--- config.mk ---
export PLATFORM = asap7
export DESIGN_NAME = rv_fetch_unit
export DESIGN_NICKNAME = d
export VERILOG_FILES = /design/src/rtl/rv_fetch_unit.sv
export SDC_FILE = /design/constraint.sdc
export NUM_CORES = 1
export LEC_CHECK = 0
export BUFFER_PORTS_ARGS = -buffer_cell BUFx2_ASAP7_75t_R
export CORE_ASPECT_RATIO = 0.6
export CORE_MARGIN = 1.2
export CORE_UTILIZATION = 58
export CORNER = BC
export DETAILED_ROUTE_END_ITERATION = 16
export GPL_TIMING_DRIVEN = 0
export PLACE_DENSITY_LB_ADDON = 0.08
export SYNTH_ARGS = -nofsm -noshare
export SYNTH_HDL_FRONTEND = slang
export SYNTH_SLANG_ARGS = --single-unit
--- constraint.sdc ---
# times in ps, capacitances in fF
create_clock -name clk -period 710 [get_ports clk]
set_input_delay 106.5 -clock clk [delete_from_list [all_inputs] [get_ports clk]]
set_output_delay 106.5 -clock clk [all_outputs]
set_load 2 [all_outputs]
--- src/rtl/rv_fetch_unit.sv ---
// rv_fetch_unit: registered-PC instruction fetch with one outstanding request, single-slot holding buffer, redirect on consume and flush.
module rv_fetch_unit #(
  parameter int          PC_W      = 16,
  parameter logic [31:0] RESET_VEC = 32'h0,
  parameter logic [31:0] NOP_INSTR = 32'h00000013
) (
  input  logic            clk,
  input  logic            rst_n,
  output logic            imem_req,
  output logic [PC_W-1:0] imem_addr,
  input  logic            imem_rvalid,
  input  logic [31:0]     imem_rdata,
  input  logic            stall,
  input  logic            branch,
  input  logic            zero,
  input  logic            jump,
  input  logic [PC_W-1:0] imm_ext,
  input  logic            flush,
  input  logic [PC_W-1:0] flush_pc,
  output logic [31:0]     instr,
  output logic            instr_valid,
  output logic [PC_W-1:0] pc,
  output logic [PC_W-1:0] pc_plus4,
  output logic            fetch_err
);
  typedef enum logic [1:0] {IDLE, WAIT, HALT} state_e;
  localparam logic [PC_W-1:0] RST_PC = RESET_VEC[PC_W-1:0];
  localparam logic [PC_W-1:0] FOUR = PC_W'(4);
  state_e state_q, state_d;
  logic [PC_W-1:0] fetch_pc_q, fetch_pc_d, pc_q, pc_d;
  logic [31:0] instr_q, instr_d;
  logic valid_q, valid_d, err_q, err_d, kill_q, kill_d, req_q, req_d;
  logic consume, taken;
  logic [PC_W-1:0] target;
  assign consume = valid_q & ~stall;
  assign taken = jump | (branch & zero);
  assign target = pc_q + imm_ext;
  always_comb begin
    state_d = state_q;
    fetch_pc_d = fetch_pc_q;
    pc_d = pc_q;
    instr_d = instr_q;
    valid_d = valid_q;
    err_d = err_q;
    kill_d = kill_q;
    req_d = 1'b0;
    if (flush) begin
      valid_d = 1'b0;
      fetch_pc_d = flush_pc;
      err_d = |flush_pc[1:0];
      // an in-flight response must still be swallowed before fetching resumes
      kill_d = ~imem_rvalid & ((state_q == WAIT) | kill_q);
      state_d = err_d ? HALT : kill_d ? WAIT : IDLE;
    end else begin
      case (state_q)
        IDLE: begin
          if (consume) begin
            valid_d = 1'b0;
            if (taken) fetch_pc_d = target;
          end
          if (consume & taken & |target[1:0]) begin
            err_d = 1'b1;
            state_d = HALT;
          end else if (~valid_q | consume) begin
            req_d = 1'b1;
            state_d = WAIT;
          end
        end
        WAIT: begin
          if (imem_rvalid) begin
            state_d = IDLE;
            kill_d = 1'b0;
            if (!kill_q) begin
              instr_d = imem_rdata;
              pc_d = fetch_pc_q;
              valid_d = 1'b1;
              fetch_pc_d = fetch_pc_q + FOUR;
            end
          end
        end
        HALT: if (imem_rvalid) kill_d = 1'b0;
        default: state_d = IDLE;
      endcase
    end
  end
  always_ff @(posedge clk or negedge rst_n) begin
    if (!rst_n) begin
      state_q <= IDLE;
      fetch_pc_q <= RST_PC;
      pc_q <= RST_PC;
      instr_q <= NOP_INSTR;
      valid_q <= 1'b0;
      err_q <= 1'b0;
      kill_q <= 1'b0;
      req_q <= 1'b0;
    end else begin
      state_q <= state_d;
      fetch_pc_q <= fetch_pc_d;
      pc_q <= pc_d;
      instr_q <= instr_d;
      valid_q <= valid_d;
      err_q <= err_d;
      kill_q <= kill_d;
      req_q <= req_d;
    end
  end
  assign imem_req = req_q;
  assign imem_addr = fetch_pc_q;
  assign instr = valid_q ? instr_q : NOP_INSTR;
  assign instr_valid = valid_q;
  assign pc = pc_q;
  assign pc_plus4 = pc_q + FOUR;
  assign fetch_err = err_q;
endmodule
--- asap7_excerpts/config.mk ---
# From asap7/config.mk (excerpt)
# A value set with ?= is a default, which the design's own settings replace.
export DONT_USE_CELLS          = *x1p*_ASAP7* *xp*_ASAP7*
export DONT_USE_CELLS          += SDF* ICG*
export MIN_ROUTING_LAYER       ?= M2
export MIN_CLK_ROUTING_LAYER   ?= M4
export MAX_ROUTING_LAYER       ?= M7
--- asap7_excerpts/tech.lef ---
# From asap7/lef/asap7_tech_1x_201209.lef (excerpt)
LAYER M2
  TYPE ROUTING ;
  DIRECTION HORIZONTAL ;
  WIDTH 0.018 ;
  PITCH 0.045 0.036 ;
END M2
LAYER M3
  TYPE ROUTING ;
  DIRECTION VERTICAL ;
  PITCH 0.036 ;
  WIDTH 0.018 ;
END M3
LAYER M4
  TYPE ROUTING ;
  DIRECTION HORIZONTAL ;
  PITCH 0.048 ;
  WIDTH 0.024 ;
END M4
LAYER M5
  TYPE ROUTING ;
  DIRECTION VERTICAL ;
  PITCH 0.048 ;
  WIDTH 0.024 ;
END M5
LAYER M6
  TYPE ROUTING ;
  DIRECTION HORIZONTAL ;
  PITCH 0.064 ;
  WIDTH 0.032 ;
END M6
LAYER M7
  TYPE ROUTING ;
  DIRECTION VERTICAL ;
  PITCH 0.064 ;
  WIDTH 0.032 ;
  TYPE ROUTING ;
  DIRECTION VERTICAL ;
END M7
# From asap7/lef/asap7sc7p5t_28_R_1x_220121a.lef (excerpt)
SITE asap7sc7p5t
  CLASS CORE ;
  SIZE 0.054 BY 0.270 ;
END asap7sc7p5t
--- asap7_excerpts/setRC.tcl ---
# From asap7/setRC.tcl (excerpt)
# kohm/um and fF/um, for estimates until the routed wires are extracted.
set_layer_rc -layer M2 -resistance 4.62311E-02 -capacitance 1.84542E-01
set_layer_rc -layer M3 -resistance 3.63251E-02 -capacitance 1.53955E-01
set_layer_rc -layer M4 -resistance 2.03083E-02 -capacitance 1.89434E-01
set_layer_rc -layer M5 -resistance 1.93005E-02 -capacitance 1.71593E-01
set_layer_rc -layer M6 -resistance 1.18619E-02 -capacitance 1.76146E-01
set_layer_rc -layer M7 -resistance 1.25311E-02 -capacitance 1.47030E-01
set_wire_rc -signal -resistance 3.23151E-02 -capacitance 1.73323E-01
set_wire_rc -clock -resistance 5.13971E-02 -capacitance 1.44549E-01
--- asap7_excerpts/cells.lib ---
/* An excerpt, not the whole library; the values are those that the flow read. Cells: for some kinds
   of gate, the type with the most instances after synthesis (run 1). It also covers part of the
   worst setup path after synthesis (run 1). Some of that path's arcs have their delay table, in
   full. Units and nominal conditions, the same in each file, are given once. Everything else is
   left out. */
/* asap7/lib/NLDM/asap7sc7p5t_AO_RVT_FF_nldm_211120.lib.gz */
library (asap7sc7p5t_AO_RVT_FF_nldm_211120) {
  delay_model : table_lookup;
  capacitive_load_unit (1,ff);
  leakage_power_unit : "1pW";
  time_unit : "1ps";
  voltage_unit : "1V";
  nom_temperature : 0;
  nom_voltage : 0.77;
  operating_conditions (PVT_0P77V_0C) {
    process : 1;
    temperature : 0;
    voltage : 0.77;
  }
  cell (AO21x1_ASAP7_75t_R) {
    area : 0.08748;
    leakage_power () {
      value : 82.0151;
    }
    pin (Y) {
      direction : output;
      function : "(A1 * A2) + (B)";
      max_capacitance : 46.08;
    }
    pin (A1) {
      direction : input;
      capacitance : 0.620008;
      rise_capacitance : 0.620008;
      fall_capacitance : 0.611597;
    }
    pin (A2) {
      direction : input;
      capacitance : 0.634173;
      rise_capacitance : 0.634173;
      fall_capacitance : 0.634001;
    }
    pin (B) {
      direction : input;
      capacitance : 0.634463;
      rise_capacitance : 0.626818;
      fall_capacitance : 0.634463;
    }
  }
}
/* asap7/lib/NLDM/asap7sc7p5t_SIMPLE_RVT_FF_nldm_211120.lib.gz */
library (asap7sc7p5t_SIMPLE_RVT_FF_nldm_250407) {
  lu_table_template (delay_template_7x7) {
    variable_1 : input_net_transition;
    variable_2 : total_output_net_capacitance;
  }
  cell (NOR2x1_ASAP7_75t_R) {
    area : 0.08748;
    cell_leakage_power : 45.8729;
    leakage_power () {
      value : 45.8729;
    }
    pin (Y) {
      direction : output;
      function : "(!A * !B)";
      max_capacitance : 46.08;
    }
    pin (A) {
      direction : input;
      capacitance : 1.08944;
      rise_capacitance : 1.05275;
      fall_capacitance : 1.08944;
    }
    pin (B) {
      direction : input;
      capacitance : 1.10419;
      rise_capacitance : 1.10419;
      fall_capacitance : 1.10223;
    }
  }
  cell (OR3x1_ASAP7_75t_R) {
    area : 0.08748;
    pin (Y) {
      direction : output;
      function : "(A) + (B) + (C)";
      max_capacitance : 46.08;
      timing () {
        related_pin : "A";
        timing_sense : positive_unate;
        timing_type : combinational;
        cell_fall (delay_template_7x7) {
          index_1 ("5, 10, 20, 40, 80, 160, 320");
          index_2 ("0.72, 1.44, 2.88, 5.76, 11.52, 23.04, 46.08");
          values ( \
            "17.9991, 20.5635, 24.8166, 32.2026, 45.8747, 72.5993, 125.823", \
            "19.2306, 21.7854, 26.045, 33.4353, 47.1098, 73.841, 127.065", \
            "22.079, 24.6317, 28.8915, 36.2849, 49.9621, 76.7037, 129.928", \
            "26.5332, 29.1725, 33.542, 41.0852, 54.8386, 81.5859, 134.822", \
            "33.1559, 35.8486, 40.2492, 47.8224, 61.7935, 88.764, 142.04", \
            "43.2044, 46.103, 50.6897, 58.3465, 72.2511, 99.2284, 152.798", \
            "59.3552, 62.4705, 67.4788, 75.4555, 89.3861, 116.242, 169.615" \
          );
        }
      }
    }
    pin (A) {
      direction : input;
      capacitance : 0.653695;
      rise_capacitance : 0.653695;
      fall_capacitance : 0.652467;
    }
    pin (B) {
      direction : input;
      capacitance : 0.613187;
      rise_capacitance : 0.60146;
      fall_capacitance : 0.613187;
    }
    pin (C) {
      direction : input;
      capacitance : 0.646268;
      rise_capacitance : 0.633163;
      fall_capacitance : 0.646268;
    }
  }
  cell (XNOR2x2_ASAP7_75t_R) {
    area : 0.16038;
    pin (Y) {
      direction : output;
      function : "(A * B) + (!A * !B)";
      max_capacitance : 92.16;
      timing () {
        related_pin : "B";
        timing_sense : non_unate;
        timing_type : combinational;
        cell_rise (delay_template_7x7) {
          index_1 ("5, 10, 20, 40, 80, 160, 320");
          index_2 ("1.44, 2.88, 5.76, 11.52, 23.04, 46.08, 92.16");
          values ( \
            "20.2804, 22.5535, 26.6155, 34.3538, 49.5949, 79.9903, 140.713", \
            "21.748, 24.0141, 28.081, 35.8203, 51.0566, 81.4498, 142.173", \
            "24.3823, 26.647, 30.717, 38.4573, 53.7024, 84.1071, 144.818", \
            "27.984, 30.251, 34.3231, 42.0639, 57.2969, 87.6904, 148.423", \
            "33.1852, 35.4639, 39.5367, 47.2814, 62.5536, 92.9038, 153.617", \
            "40.6356, 42.9341, 47.0218, 54.7773, 70.0252, 100.459, 161.107", \
            "51.6216, 53.9281, 58.0407, 65.8239, 81.1063, 111.496, 172.279" \
          );
        }
      }
    }
    pin (A) {
      direction : input;
      capacitance : 1.08224;
      rise_capacitance : 1.07583;
      fall_capacitance : 1.08224;
    }
    pin (B) {
      direction : input;
      capacitance : 1.01434;
      rise_capacitance : 1.01434;
      fall_capacitance : 0.918217;
    }
  }
}
/* asap7/lib/NLDM/asap7sc7p5t_SEQ_RVT_FF_nldm_220123.lib */
library (asap7sc7p5t_SEQ_RVT_FF_nldm_220123) {
  lu_table_template (delay_template_7x7) {
    variable_1 : input_net_transition;
    variable_2 : total_output_net_capacitance;
  }
  cell (DFFASRHQNx1_ASAP7_75t_R) {
    area : 0.37908;
    leakage_power () {
      value : 190.671;
    }
    pin (QN) {
      direction : output;
      function : "IQN";
      max_capacitance : 46.08;
      timing () {
        related_pin : "CLK";
        timing_sense : non_unate;
        timing_type : rising_edge;
        cell_fall (delay_template_7x7) {
          index_1 ("5, 10, 20, 40, 80, 160, 320");
          index_2 ("0.72, 1.44, 2.88, 5.76, 11.52, 23.04, 46.08");
          values ( \
            "36.5224, 40.4407, 46.7566, 56.3899, 71.9257, 99.6584, 153.253", \
            "38.0546, 41.9779, 48.2945, 57.9249, 73.4601, 101.169, 154.744", \
            "40.8568, 44.7739, 51.0991, 60.73, 76.2625, 103.966, 157.508", \
            "45.0069, 48.9207, 55.2367, 64.8754, 80.4174, 108.155, 161.747", \
            "50.5199, 54.4289, 60.7485, 70.3828, 85.9414, 113.695, 167.257", \
            "57.7569, 61.6462, 67.9493, 77.5765, 93.1119, 120.851, 174.49", \
            "66.8251, 70.6945, 76.9778, 86.5942, 102.135, 129.85, 183.41" \
          );
        }
      }
    }
    pin (CLK) {
      direction : input;
      capacitance : 0.503152;
      rise_capacitance : 0.503152;
      fall_capacitance : 0.502958;
    }
    pin (D) {
      direction : input;
      capacitance : 0.623429;
      rise_capacitance : 0.623429;
      fall_capacitance : 0.620511;
    }
    pin (RESETN) {
      direction : input;
      capacitance : 0.802909;
      rise_capacitance : 0.802909;
      fall_capacitance : 0.800303;
    }
    pin (SETN) {
      direction : input;
      capacitance : 1.16446;
      rise_capacitance : 1.16211;
      fall_capacitance : 1.16446;
    }
    ff (IQN,IQNN) {
      clear : "!SETN";
      clocked_on : "CLK";
      next_state : "!D";
      preset : "!RESETN";
    }
  }
}
# [The excerpt's cells in the synthesized netlist (run 1)]
[synth_cell_usage] lib_cell="DFFASRHQNx1" n=70 total_area_um2=26.536
[synth_cell_usage] lib_cell="AO21x1" n=67 total_area_um2=5.861
[synth_cell_usage] lib_cell="NOR2x1" n=62 total_area_um2=5.424
[synth_cell_usage] lib_cell="XNOR2x2" n=30 total_area_um2=4.811
[synth_cell_usage] lib_cell="OR3x1" n=21 total_area_um2=1.837
[synth_cell_usage] lib_cell="other types (28)" n=261 total_area_um2=24.932
[synth_cell_usage] lib_cell="all cells" n=511 total_area_um2=69.401

# [Slew, load and delay along the worst setup path after synthesis (run 1)]
# No wires, ideal clock.
[synth_path_start] path_type="reg-to-output" launch_clk_at_ps=0.0
[synth_path_arcs] lib_cell="DFFASRHQNx1" pins="CLK->QN" edges="rise->fall" in_slew_ps=0.0 fanout=4 output_load_fF=4.33 cell_delay_ps=50.1 t_out_ps=50.1
[synth_path_arcs] lib_cell="OR3x1" pins="A->Y" edges="fall->fall" in_slew_ps=33.7 fanout=4 output_load_fF=3.20 cell_delay_ps=32.9 t_out_ps=83.0
[synth_path_arcs] lib_cell="OR3x1" pins="C->Y" edges="fall->fall" in_slew_ps=20.9 fanout=4 output_load_fF=3.20 cell_delay_ps=30.1 t_out_ps=113.1
[synth_path_arcs] lib_cell="OR3x1" pins="C->Y" edges="fall->fall" in_slew_ps=20.8 fanout=4 output_load_fF=3.20 cell_delay_ps=30.1 t_out_ps=143.2
[synth_path_arcs] lib_cell="OR3x1" pins="C->Y" edges="fall->fall" in_slew_ps=20.8 fanout=3 output_load_fF=2.04 cell_delay_ps=26.8 t_out_ps=169.9
[synth_path_arcs] lib_cell="OR2x2" pins="B->Y" edges="fall->fall" in_slew_ps=15.4 fanout=3 output_load_fF=2.64 cell_delay_ps=21.4 t_out_ps=191.3
[synth_path_arcs] lib_cell="OR3x1" pins="C->Y" edges="fall->fall" in_slew_ps=11.2 fanout=3 output_load_fF=2.04 cell_delay_ps=25.2 t_out_ps=216.5
[synth_path_arcs] lib_cell="OR2x2" pins="B->Y" edges="fall->fall" in_slew_ps=15.4 fanout=1 output_load_fF=0.92 cell_delay_ps=18.5 t_out_ps=235.0
[synth_path_arcs] lib_cell="XNOR2x2" pins="B->Y" edges="fall->rise" in_slew_ps=7.0 fanout=1 output_load_fF=2.00 cell_delay_ps=21.8 t_out_ps=256.7
[synth_capture] arrival_time_ps=256.7 required_ps=603.5 slack_ps=346.8

==> results.md, run 1 <==
- Outcome: finished clean
- Post-CTS Setup Repair Bufs: 0
- Vias in the first global route: 5354
- Final Max Tran Viols: 0
- Avg Inst Size Synth: 0.1358 um^2
- H-tree depth: 3
- Final worst-path cycle share: 62.45%
- Drt first pass iters: 4
- Maximum clock path buffer count: 2
- Max-cap violations: 0
- Overflow after GRT: 0
- DRT iter0 DRCs: 120
- Setup ws final: 266.6 ps
- Worst skew pair latency: 47 ps
- Row count: 30
- Hold Path Class: flip-flop to flip-flop
- Final count of negative-setup-slack endpoints: 0
- Sequential-to-total area share from yosys stat: 38.24%
- CTS clk-pin slew, worst paths: 18 ps
- CTS buffer count: 9
- DR WL/cell: 2.096 um
- Fmax: 2256 MHz
- Synth-to-layout area growth: 25.78%
- # nets final: 817
- IO Pins: 155
- Cells after Synth: 511
- Static Leak: 46.66 nW
- Synth top area cells: DFFASRHQNx1 (38%), AO21x1 (8.4%), NOR2x1 (7.8%)
- Clock sinks: 70
- Vias per cell: 7.125
- CTS Hold Bufs: 0
- Final ANT Viol Nets: 0
- Area after DPL: 85.32 um^2
- RSZ-0062 raised after global routing: no
- All-Layer GR Usage: 11.47%
- Final hold viol count: 0
- Total die area: 179.6 um^2
- Die X: 16.52 um
- Setup crit end kind: output pin
- Yosys reg bits: 70
- Largest area contributor in the netlist: DFFASRHQNx1
- Root buf cell: BUFx4
- Die H: 10.87 um
- Fraction of layout cells with a size suffix above 1: 43.79%
- Post-Syn Area: 69.40 um^2
- Post-Place Setup Slack: 320.4 ps
- Critical path arrival: 337 ps
- M4 WL post-DR: 256 um
- Final wirelength: 1696 um
- Final Wtd Congestion: 0.5691
- Startpoint types: flip-flop
- CP max FO: 4
- Synth top area share: 38.24%
- Power per cell area: 11080 mW/mm^2
- DP HPWL: 1337 um
- Largest net degree at the start of global routing: 71
- CTS resizes: 0
- First-pass GRT wire length: 2645 um
- Max-slew headroom: 22.08%
- Ant. Diodes: 0
- WL M3: 728 um
- Worst path required time: 604 ps
- Total core area: 113.7 um^2
- Min Tclk post-route: 443.4 ps
- M2 Routed Length: 609 um
- DRC viols: 0
- Layout Skew: 2.758 ps
- Setup_tns: 0 ps
- CTS tree: done
- Port bufs: 153
- Ys flop type: DFFASRHQNx1
- Detailed-route via count: 5764
- WS Path Type: flip-flop to output pin
- Initial Utilization: 61.03%
- Worst IR drop on VDD: 0.003016 V
- Final Power: 0.0009673 W
- Yosys synthesis warning count: 1
- Post-synth cell types: 33
- Fillers: 604
- Fin area: 87.29 um^2
- Synth async-reset ratio: 100.0%
- Tightest Pin Transition: 249.3 ps
==> flip-flops by register name, indices dropped and copies added, names as in the netlist <==
signal / cells
state_q: 2
instr_valid: 1
imem_req: 1
instr_q: 32
imem_addr: 16
pc: 16
fetch_err: 1
kill_q: 1
==> routing by layer <==
metal  up-vias  share of wire (%)  global-route usage, %
M7           -                  0                      0
M6           0                  0                      0
M5           0                6.0                  4.552
M4         101                 15                  4.721
M3         513                 43                  20.17
M2        3028                 36                  27.27
M1        2122                  -                      -
==> worst max-delay path: stages (launching register included) <==
cell and delay (ps):
DFFASRHQNx1 55, OR3x1 34, OR3x1 33, OR3x1 34
OR3x1 28, OR2x2 22, OR3x1 26, OR2x2 19
XNOR2x2 20, BUFx2 14
==> power by group <==
group | internal (W) | switching (W) | total, W
clock | 0.0000633 | 0.0000569 | 0.000120
sequential | 0.000241 | 0.0000750 | 0.000316
combinational | 0.000303 | 0.000228 | 0.000531
total | 0.000608 | 0.000360 | 0.000967
==> Yosys cell counts, drive strengths merged (5+ instances only) <==
cell and number:
NOR2 62, AND3 16, AO221 5, XNOR2 31
NAND2 27, AO21 67, DFFASRHQN 70, OR2 8
XOR2 12, INV 45, OA21 35, AO22 11
AND2 23, OR3 21, BUF 26, OA211 14
OAI21 11, MAJ 6
==> kinds of logic after synthesis <==
| logic type | share of synthesized area, % |
|---|---|
| simple gates | 20.78 |
| compound gates | 23.97 |
| buf+inv | 5.567 |
| flops | 38.24 |
| xor+xnor | 9.958 |
| fa+ha+maj | 1.429 |
| other cells | 0.06303 |
==> cell usage in the layout, fill, tap and decap left out, drive strengths merged, types with 2 or more instances in the layout <==
cell type	Yosys	layout
AND2	23	23
AND3	16	16
AO21	67	67
AO211	2	2
AO22	11	11
AO221	5	5
AO32	4	4
BUF	26	192
DFFASRHQN	70	70
INV	45	48
MAJ	6	6
NAND2	27	27
NOR2	62	62
OA21	35	35
OA211	14	14
OAI21	11	11
OR2	8	8
OR3	21	21
OR4	4	4
TIEHI	1	70
XNOR2	31	31
XOR2	12	12
==> layout make-up <==
cell class	count	area, um^2	area share [%]
repair buffers	153	11.15	12.78
plain buffers	26	1.895	2.171
inverters	45	1.968	2.255
clock inverters	3	0.2770	0.3174
clock buffers	13	1.691	1.938
flip-flops and latches	70	26.54	30.40
well taps	60	1.750	2.004
multi-input cells	369	38.96	44.63
tie cells	70	3.062	3.508
==> stage by stage <==
stage                     utilization, %  hold slack (ps)  cells
after detailed placement           75.03            48.60    793
after global placement             75.03            47.08    793
final                              76.76            48.43    809
after floorplan                        -            45.47    580
after CTS                          76.76            48.78    809
after global routing               76.76            51.10    809
==> worst paths after layout <==
| path | startpoint | slack (ps) | depth (start not counted) | endpoint |
|---|---|---|---|---|
| setup reg to reg | imem_addr[2]$_DFFE_PN0P_ | 416 | 8 | imem_addr[15]$_DFFE_PN0P_ |
| setup / recovery | pc[3]$_DFFE_PN0P_ | 267 | 9 | pc_plus4[15] |
| min in group asynchronous | rst_n | 97 | 1 | pc[5]$_DFFE_PN0P_ |
| hold reg to reg | imem_addr[15]$_DFFE_PN0P_ | 48 | 2 | pc[15]$_DFFE_PN0P_ |
| max in group asynchronous | rst_n | 522 | 1 | instr_q[0]$_DFFE_PN1P_ |
| hold / removal | imem_addr[15]$_DFFE_PN0P_ | 48 | 2 | pc[15]$_DFFE_PN0P_ |
Power figures use the tool's default switching activity.
==> run 2: changes to the inputs <==
- ABC_AREA: default -> 1
- CORE_UTILIZATION: 58 -> 56
- clock period: 710 -> 463 ps (I/O delays scaled with it)
==> run 2 against run 1 <==
Net effect: total power grew 89%; first-iteration DRC count shrank 1.7%; core utilization shrank 6.8 points; non-clock buffer count grew 11; final cell count grew 19%; clock skew grew 0.61 ps; clock power grew 37%; largest cell class unchanged.
==> results.md, run 2 <==
- Post-CTS Setup Repair Bufs: 0
- Avg Inst Size Synth: 0.1248 um^2
- CTS Hold Bufs: 0
- Commonest non-fill, non-tap cells in the layout: BUFx2 (174), NOR2x1 (127), AO21x1 (83), INVx1 (82)
- Vias in the first global route: 6015
- Commonest non-fill, non-tap cell in the layout: BUFx2
- Max-slew headroom: 14.52%
- Top cells by count, synth: NOR2x1 (127), AO21x1 (83), INVx1 (82), DFFASRHQNx1 (70), NAND2x1 (62)
- Largest family of logic cells by synthesized area: simple AND/OR/NAND/NOR gates
- Final std cells w/o fill: 962
- Cells after Synth: 655
- H-tree depth: 3
- Final Power: 0.001825 W
- Synth top area cells: DFFASRHQNx1 (32%), NOR2x1 (14%), AO21x1 (8.9%)
- Outcome: finished clean
- WL M3: 763 um
- Drt first pass iters: 4
- Final Wtd Congestion: 0.5769
- Min Tclk post-route: 340.8 ps
- Simple-Gate Fraction of Synth Area: 27.42%
- DP HPWL: 1531 um
- Static Leak: 52.43 nW
- Setup_tns: 0 ps
- Hold Path Class: input port to flip-flop
- Ant. Diodes: 0
- Number of flip-flops in the largest register: 32
- Die X: 18.00 um
- Largest area contributor in the netlist: DFFASRHQNx1
- M4 WL post-DR: 252 um
- Final ANT Viol Nets: 0
- Most frequent cell after synthesis: NOR2x1
- Final hold viol count: 0
- Port bufs: 154
- DRT iter0 DRCs: 118
- Sequential-to-total area share from yosys stat: 32.47%
- CTS resizes: 0
- Power per cell area: 18270 mW/mm^2
- CP max FO: 6
- M2 Routed Length: 774 um
- Placed cell count: 946
- Vias per cell: 6.583
- Initial Utilization: 57.25%
- Startpoint types: flip-flop
- Total core area: 142.8 um^2
- WS Path Type: flip-flop to output pin
- Reg with most FFs: instr_q
- Worst hold margin: 31.65 ps
- CTS buffer count: 9
- Synth top area share: 32.47%
- CTS tree: done
- RSZ-0062 raised after global routing: no
- Root buf cell: BUFx4
- Yosys synthesis warning count: 1
- Largest net degree at the start of global routing: 71
- Post-Syn Area: 81.74 um^2
- Worst skew pair latency: 48 ps
- Worst IR drop on VDD: 0.006543 V
- Final Max Tran Viols: 0
- Final count of negative-setup-slack endpoints: 0
- Critical path arrival: 271 ps
- Maximum clock path buffer count: 2
- Overflow after GRT: 0
- First-pass GRT wire length: 3017 um
- Yosys reg bits: 70
- All-Layer GR Usage: 11.06%
- Worst path required time: 394 ps
- # nets final: 962
- Final worst-path cycle share: 73.62%
- Synth async-reset ratio: 100.0%
- Tightest Pin Transition: 273.6 ps
- Post-synthesis xor/xnor area fraction: 8.491%
- Synth-to-layout area growth: 22.19%
- Die H: 11.76 um
- Ys flop type: DFFASRHQNx1
- Post-synth cell types: 32
- Detailed-route via count: 6333
- Reg2reg setup slack: 236 ps
- Row count: 34
- Setup crit end kind: output pin
- IO Pins: 155
- Fmax: 2934 MHz
- Compound-gate portion of the synthesized area: 22.01%
- CTS clk-pin slew, worst paths: 20 ps
- Total die area: 211.6 um^2
- Final wirelength: 1888 um
- Fraction of layout cells with a size suffix above 1: 33.00%
- Post-synthesis adder-cell area fraction: 0.2497%
- DRC viols: 0
- Max-cap violations: 0
- DR WL/cell: 1.963 um
- Clock sinks: 70
- Layout Skew: 3.369 ps
## run 2: power by group
group,internal (W),total (W),switching [W]
combinational,0.000534,0.00116,0.000630
clock,0.0000715,0.000165,0.0000931
sequential,0.000391,0.000497,0.000105
## run 2: worst max-delay path: stages, from the launching register on
cell and delay [ps]:
DFFASRHQNx1 47, BUFx6f 19, NOR2x2 15, NAND3x2 16
NOR2x2 13, NAND2x2 13, NOR2x2 13, NAND2x2 12
NOR2x2 12, NAND2x2 12, NOR2x2 10, XOR2x1 18
BUFx2 17
## run 2: path summary, 6_finish.rpt
kind / from / end / depth (start not counted)
worst max-delay path: pc[2]$_DFFE_PN0P_ / pc_plus4[15] / 12
worst min-delay path: imem_rdata[31] / instr_q[31]$_DFFE_PN0P_ / 2
worst max register to register: pc[0]$_DFFE_PN0P_ / imem_addr[10]$_DFFE_PN0P_ / 11
worst min register to register: fetch_err$_DFFE_PN0P_ / fetch_err$_DFFE_PN0P_ / 1
max in group asynchronous: rst_n / instr_q[4]$_DFFE_PN1P_ / 1
min in group asynchronous: rst_n / instr_q[24]$_DFFE_PN0P_ / 1
## run 2: logic make-up (layout without fill, tap and decap cells)
logic type | count (synthesis) | in the layout
other | 1 | 70
xor gates and xnor gates | 43 | 43
DFF | 70 | 70
adders and majority gates | 1 | 1
AOI/OAI and AO/OA | 175 | 175
and+or+nand+nor | 236 | 236
buffers and inverters | 129 | 299
## run 2: metrics by stage
| step | setup slack [ps] | util [%] | area, um^2 |
|---|---|---|---|
| floorplan | 198.7 | - | 84.75 |
| global placement | 180.3 | 68.62 | 97.96 |
| detailed placement | 176.5 | 68.62 | 97.96 |
| CTS | 121.7 | 69.96 | 99.87 |
| global route | 108.9 | 69.96 | 99.87 |
| finish | 122.2 | 69.96 | 99.87 |
## run 2: final cells by class
| cell class | instances | area [um^2] |
|---|---|---|
| buffer | 36 | 3.339 |
| timing repair buffer | 154 | 11.23 |
| clock inverter | 5 | 0.6853 |
| tap | 68 | 1.983 |
| inverter | 93 | 4.272 |
| tie | 70 | 3.062 |
| sequential | 70 | 26.54 |
| multi-input combinational | 455 | 47.55 |
| clock buffer | 11 | 1.225 |
| fill | 810 | 42.89 |
## run 2: per-layer routing
metal  vias to the layer above  part of all wire (%)  track usage, %
M5                           0                   5.2           3.066
M6                           0                     0               0
M1                        2437                     -               -
M4                         102                    13           4.346
M2                        3317                    41           28.13
M3                         477                    40           19.01
M7                           -                     0               0
==> run 3: changes to the inputs <==
- CORE_UTILIZATION: 56 -> 50
- clock period: 463 -> 280 ps (I/O delays scaled with it)
==> run 3 against run 2 <==
Net effect: the flow now finishes with violations (setup timing); sequential share of layout area shrank 0.34 points; clock skew grew 1.4 ps; total power grew 67%.
==> results.md, run 3 (synthesized netlist as in run 2, its figures left out) <==
- RSZ-0062 raised after global routing: yes
- Critical path arrival: 255 ps
- CTS Hold Bufs: 0
- CP max FO: 2
- Reg2reg setup slack: 49 ps
- DRT iter0 DRCs: 128
- Die X: 18.91 um
- CTS buffer count: 9
- Final Max Tran Viols: 0
- DRC viols: 0
- Initial Utilization: 51.22%
- Number of flip-flops in the largest register: 32
- Outcome: finished, violations left
- Final count of negative-setup-slack endpoints: 4
- Failing checks: setup timing
- WL M3: 792 um
- Final Power: 0.003052 W
- Fmax: 3368 MHz
- M2 Routed Length: 830 um
- Startpoint types: flip-flop
- CTS clk-pin slew, worst paths: 22 ps
- IO Pins: 155
- Detailed-route via count: 6501
- Power per cell area: 30170 mW/mm^2
- Min Tclk post-route: 296.9 ps
- Worst skew pair latency: 49 ps
- WS Path Type: flip-flop to output pin
- Reg2reg end: imem_addr[13]$_DFFE_PN0P_
- DP HPWL: 1563 um
- Total die area: 232.6 um^2
- Commonest non-fill, non-tap cells in the layout: BUFx2 (169), NOR2x1 (127), AO21x1 (83), INVx1 (82)
- Commonest non-fill, non-tap cell in the layout: BUFx2
- Max-cap violations: 0
- Crit path launch: pc[2]$_DFFE_PN0P_
- Final wirelength: 1955 um
- Fraction of layout cells with a size suffix above 1: 34.25%
- All-Layer GR Usage: 10.16%
- Layout Skew: 4.763 ps
- Total core area: 159.6 um^2
- Port bufs: 154
- Die H: 12.30 um
- Static Leak: 53.86 nW
- Setup crit end kind: output pin
- Ant. Diodes: 0
- Setup_tns: -43.49 ps
- Max-slew headroom: 12.35%
- Hold Path Class: input port to flip-flop
- Final ANT Viol Nets: 0
- H-tree depth: 3
- Crit path capture: pc_plus4[15]
- Setup ws final: -16.89 ps
- Reg with most FFs: instr_q
- Root buf cell: BUFx4
- Worst IR drop on VDD: 0.01091 V
- Final hold viol count: 0
- Overflow after GRT: 0
- Clock sinks: 70
- DR WL/cell: 1.989 um
- Reg2Reg Depth: 12
- Row count: 36
- Final worst-path cycle share: 106.0%
- Final Wtd Congestion: 0.5735
- Vias in the first global route: 6076
- # nets final: 979
- Vias per cell: 6.613
- Worst path required time: 238 ps
- Tightest Pin Transition: 280.5 ps
- Synth-to-layout area growth: 23.78%
- Maximum clock path buffer count: 2
- Largest net degree at the start of global routing: 71
- Fillers: 945
- R2R Path Start: pc[2]$_DFFE_PN0P_
- CTS tree: done
- M4 WL post-DR: 214 um
- Drt first pass iters: 3
- First-pass GRT wire length: 3055 um
-- run 3: changes by cell type in the layout (fill, tap and decap cells not counted) --
| cell | delta |
|---|---|
| BUFx12 | -1 |
| CKINVDCx5p33 | -1 |
| INVx5 | +1 |
| BUFx2 | -5 |
| BUFx3 | +22 |
| INVx3 | +1 |
-- run 3: per-stage QoR --
step           instance area [um^2]  std cells  setup slack (ps)  hold WS (ps)  util, %
6_report                      101.2        983            -16.89         3.038    63.40
4_1_cts                       100.5        975            -21.11         3.278    62.96
2_1_floorplan                 84.75        724             43.18         16.21        -
3_3_place_gp                  98.08        950             24.21         39.73    61.47
5_1_grt                       101.2        983            -25.97         1.797    63.40
3_5_place_dp                  98.08        950             22.44         39.92    61.47
-- run 3: worst min path at each step --
stage | start | endpoint | slack (ps) | cells after the start
3_3_place_gp | fetch_err$_DFFE_PN0P_ | fetch_err$_DFFE_PN0P_ | 40 | 1
4_1_cts | imem_rdata[1] | instr_q[1]$_DFFE_PN1P_ | 3 | 2
3_5_place_dp | fetch_err$_DFFE_PN0P_ | fetch_err$_DFFE_PN0P_ | 40 | 1
5_1_grt | imem_rdata[22] | instr_q[22]$_DFFE_PN0P_ | 2 | 2
2_1_floorplan | rst_n | instr_q[0]$_DFFE_PN1P_ | 16 | 0
6_report | imem_rdata[3] | instr_q[3]$_DFFE_PN0P_ | 3 | 2
-- run 3: final cells by class --
| type | count | area (um^2) | area share (%) |
|---|---|---|---|
| multi-input cells | 455 | 47.55 | 47.00 |
| inverters | 93 | 4.272 | 4.222 |
| repair buffers | 171 | 12.79 | 12.64 |
| well taps | 72 | 2.100 | 2.075 |
| clock buffers | 10 | 0.9914 | 0.9800 |
| flip-flops and latches | 70 | 26.54 | 26.23 |
| tie cells | 70 | 3.062 | 3.026 |
| plain buffers | 36 | 3.339 | 3.300 |
| clock inverters | 6 | 0.5395 | 0.5332 |
-- run 3: report_power, final --
part           internal [W]  total, W  switching [W]
combinational      0.000925   0.00198        0.00105
sequential         0.000647  0.000822       0.000175
clock             0.0000956  0.000251       0.000155
-- run 3: critical path: stages, from the launching register on --
cell and delay, ps:
DFFASRHQNx1 48, BUFx6f 16, NOR2x2 10, NAND3x2 14
NOR2x2 12, NAND2x2 13, NOR2x2 11, NAND2x2 12
NOR2x2 12, NAND2x2 12, NOR2x2 10, XOR2x1 18
BUFx3 15
-- run 3: what timing repair did --
action / in CTS / in global routing
resized for setup: 4 / 1
endpoints found under the setup margin: 4 / 5
pin swaps: 6 / 4
endpoints found under the hold margin: 0 / 0
setup buffers: 9 / 10
-- run 3: metal layers --
layer	GRT usage (%)	vias up	share of wire (%)
M1	-	2471	-
M2	25.96	3491	42
M3	17.23	440	41
M4	3.540	99	11
M5	3.408	0	6.0
M6	0	0	0
M7	0	-	0
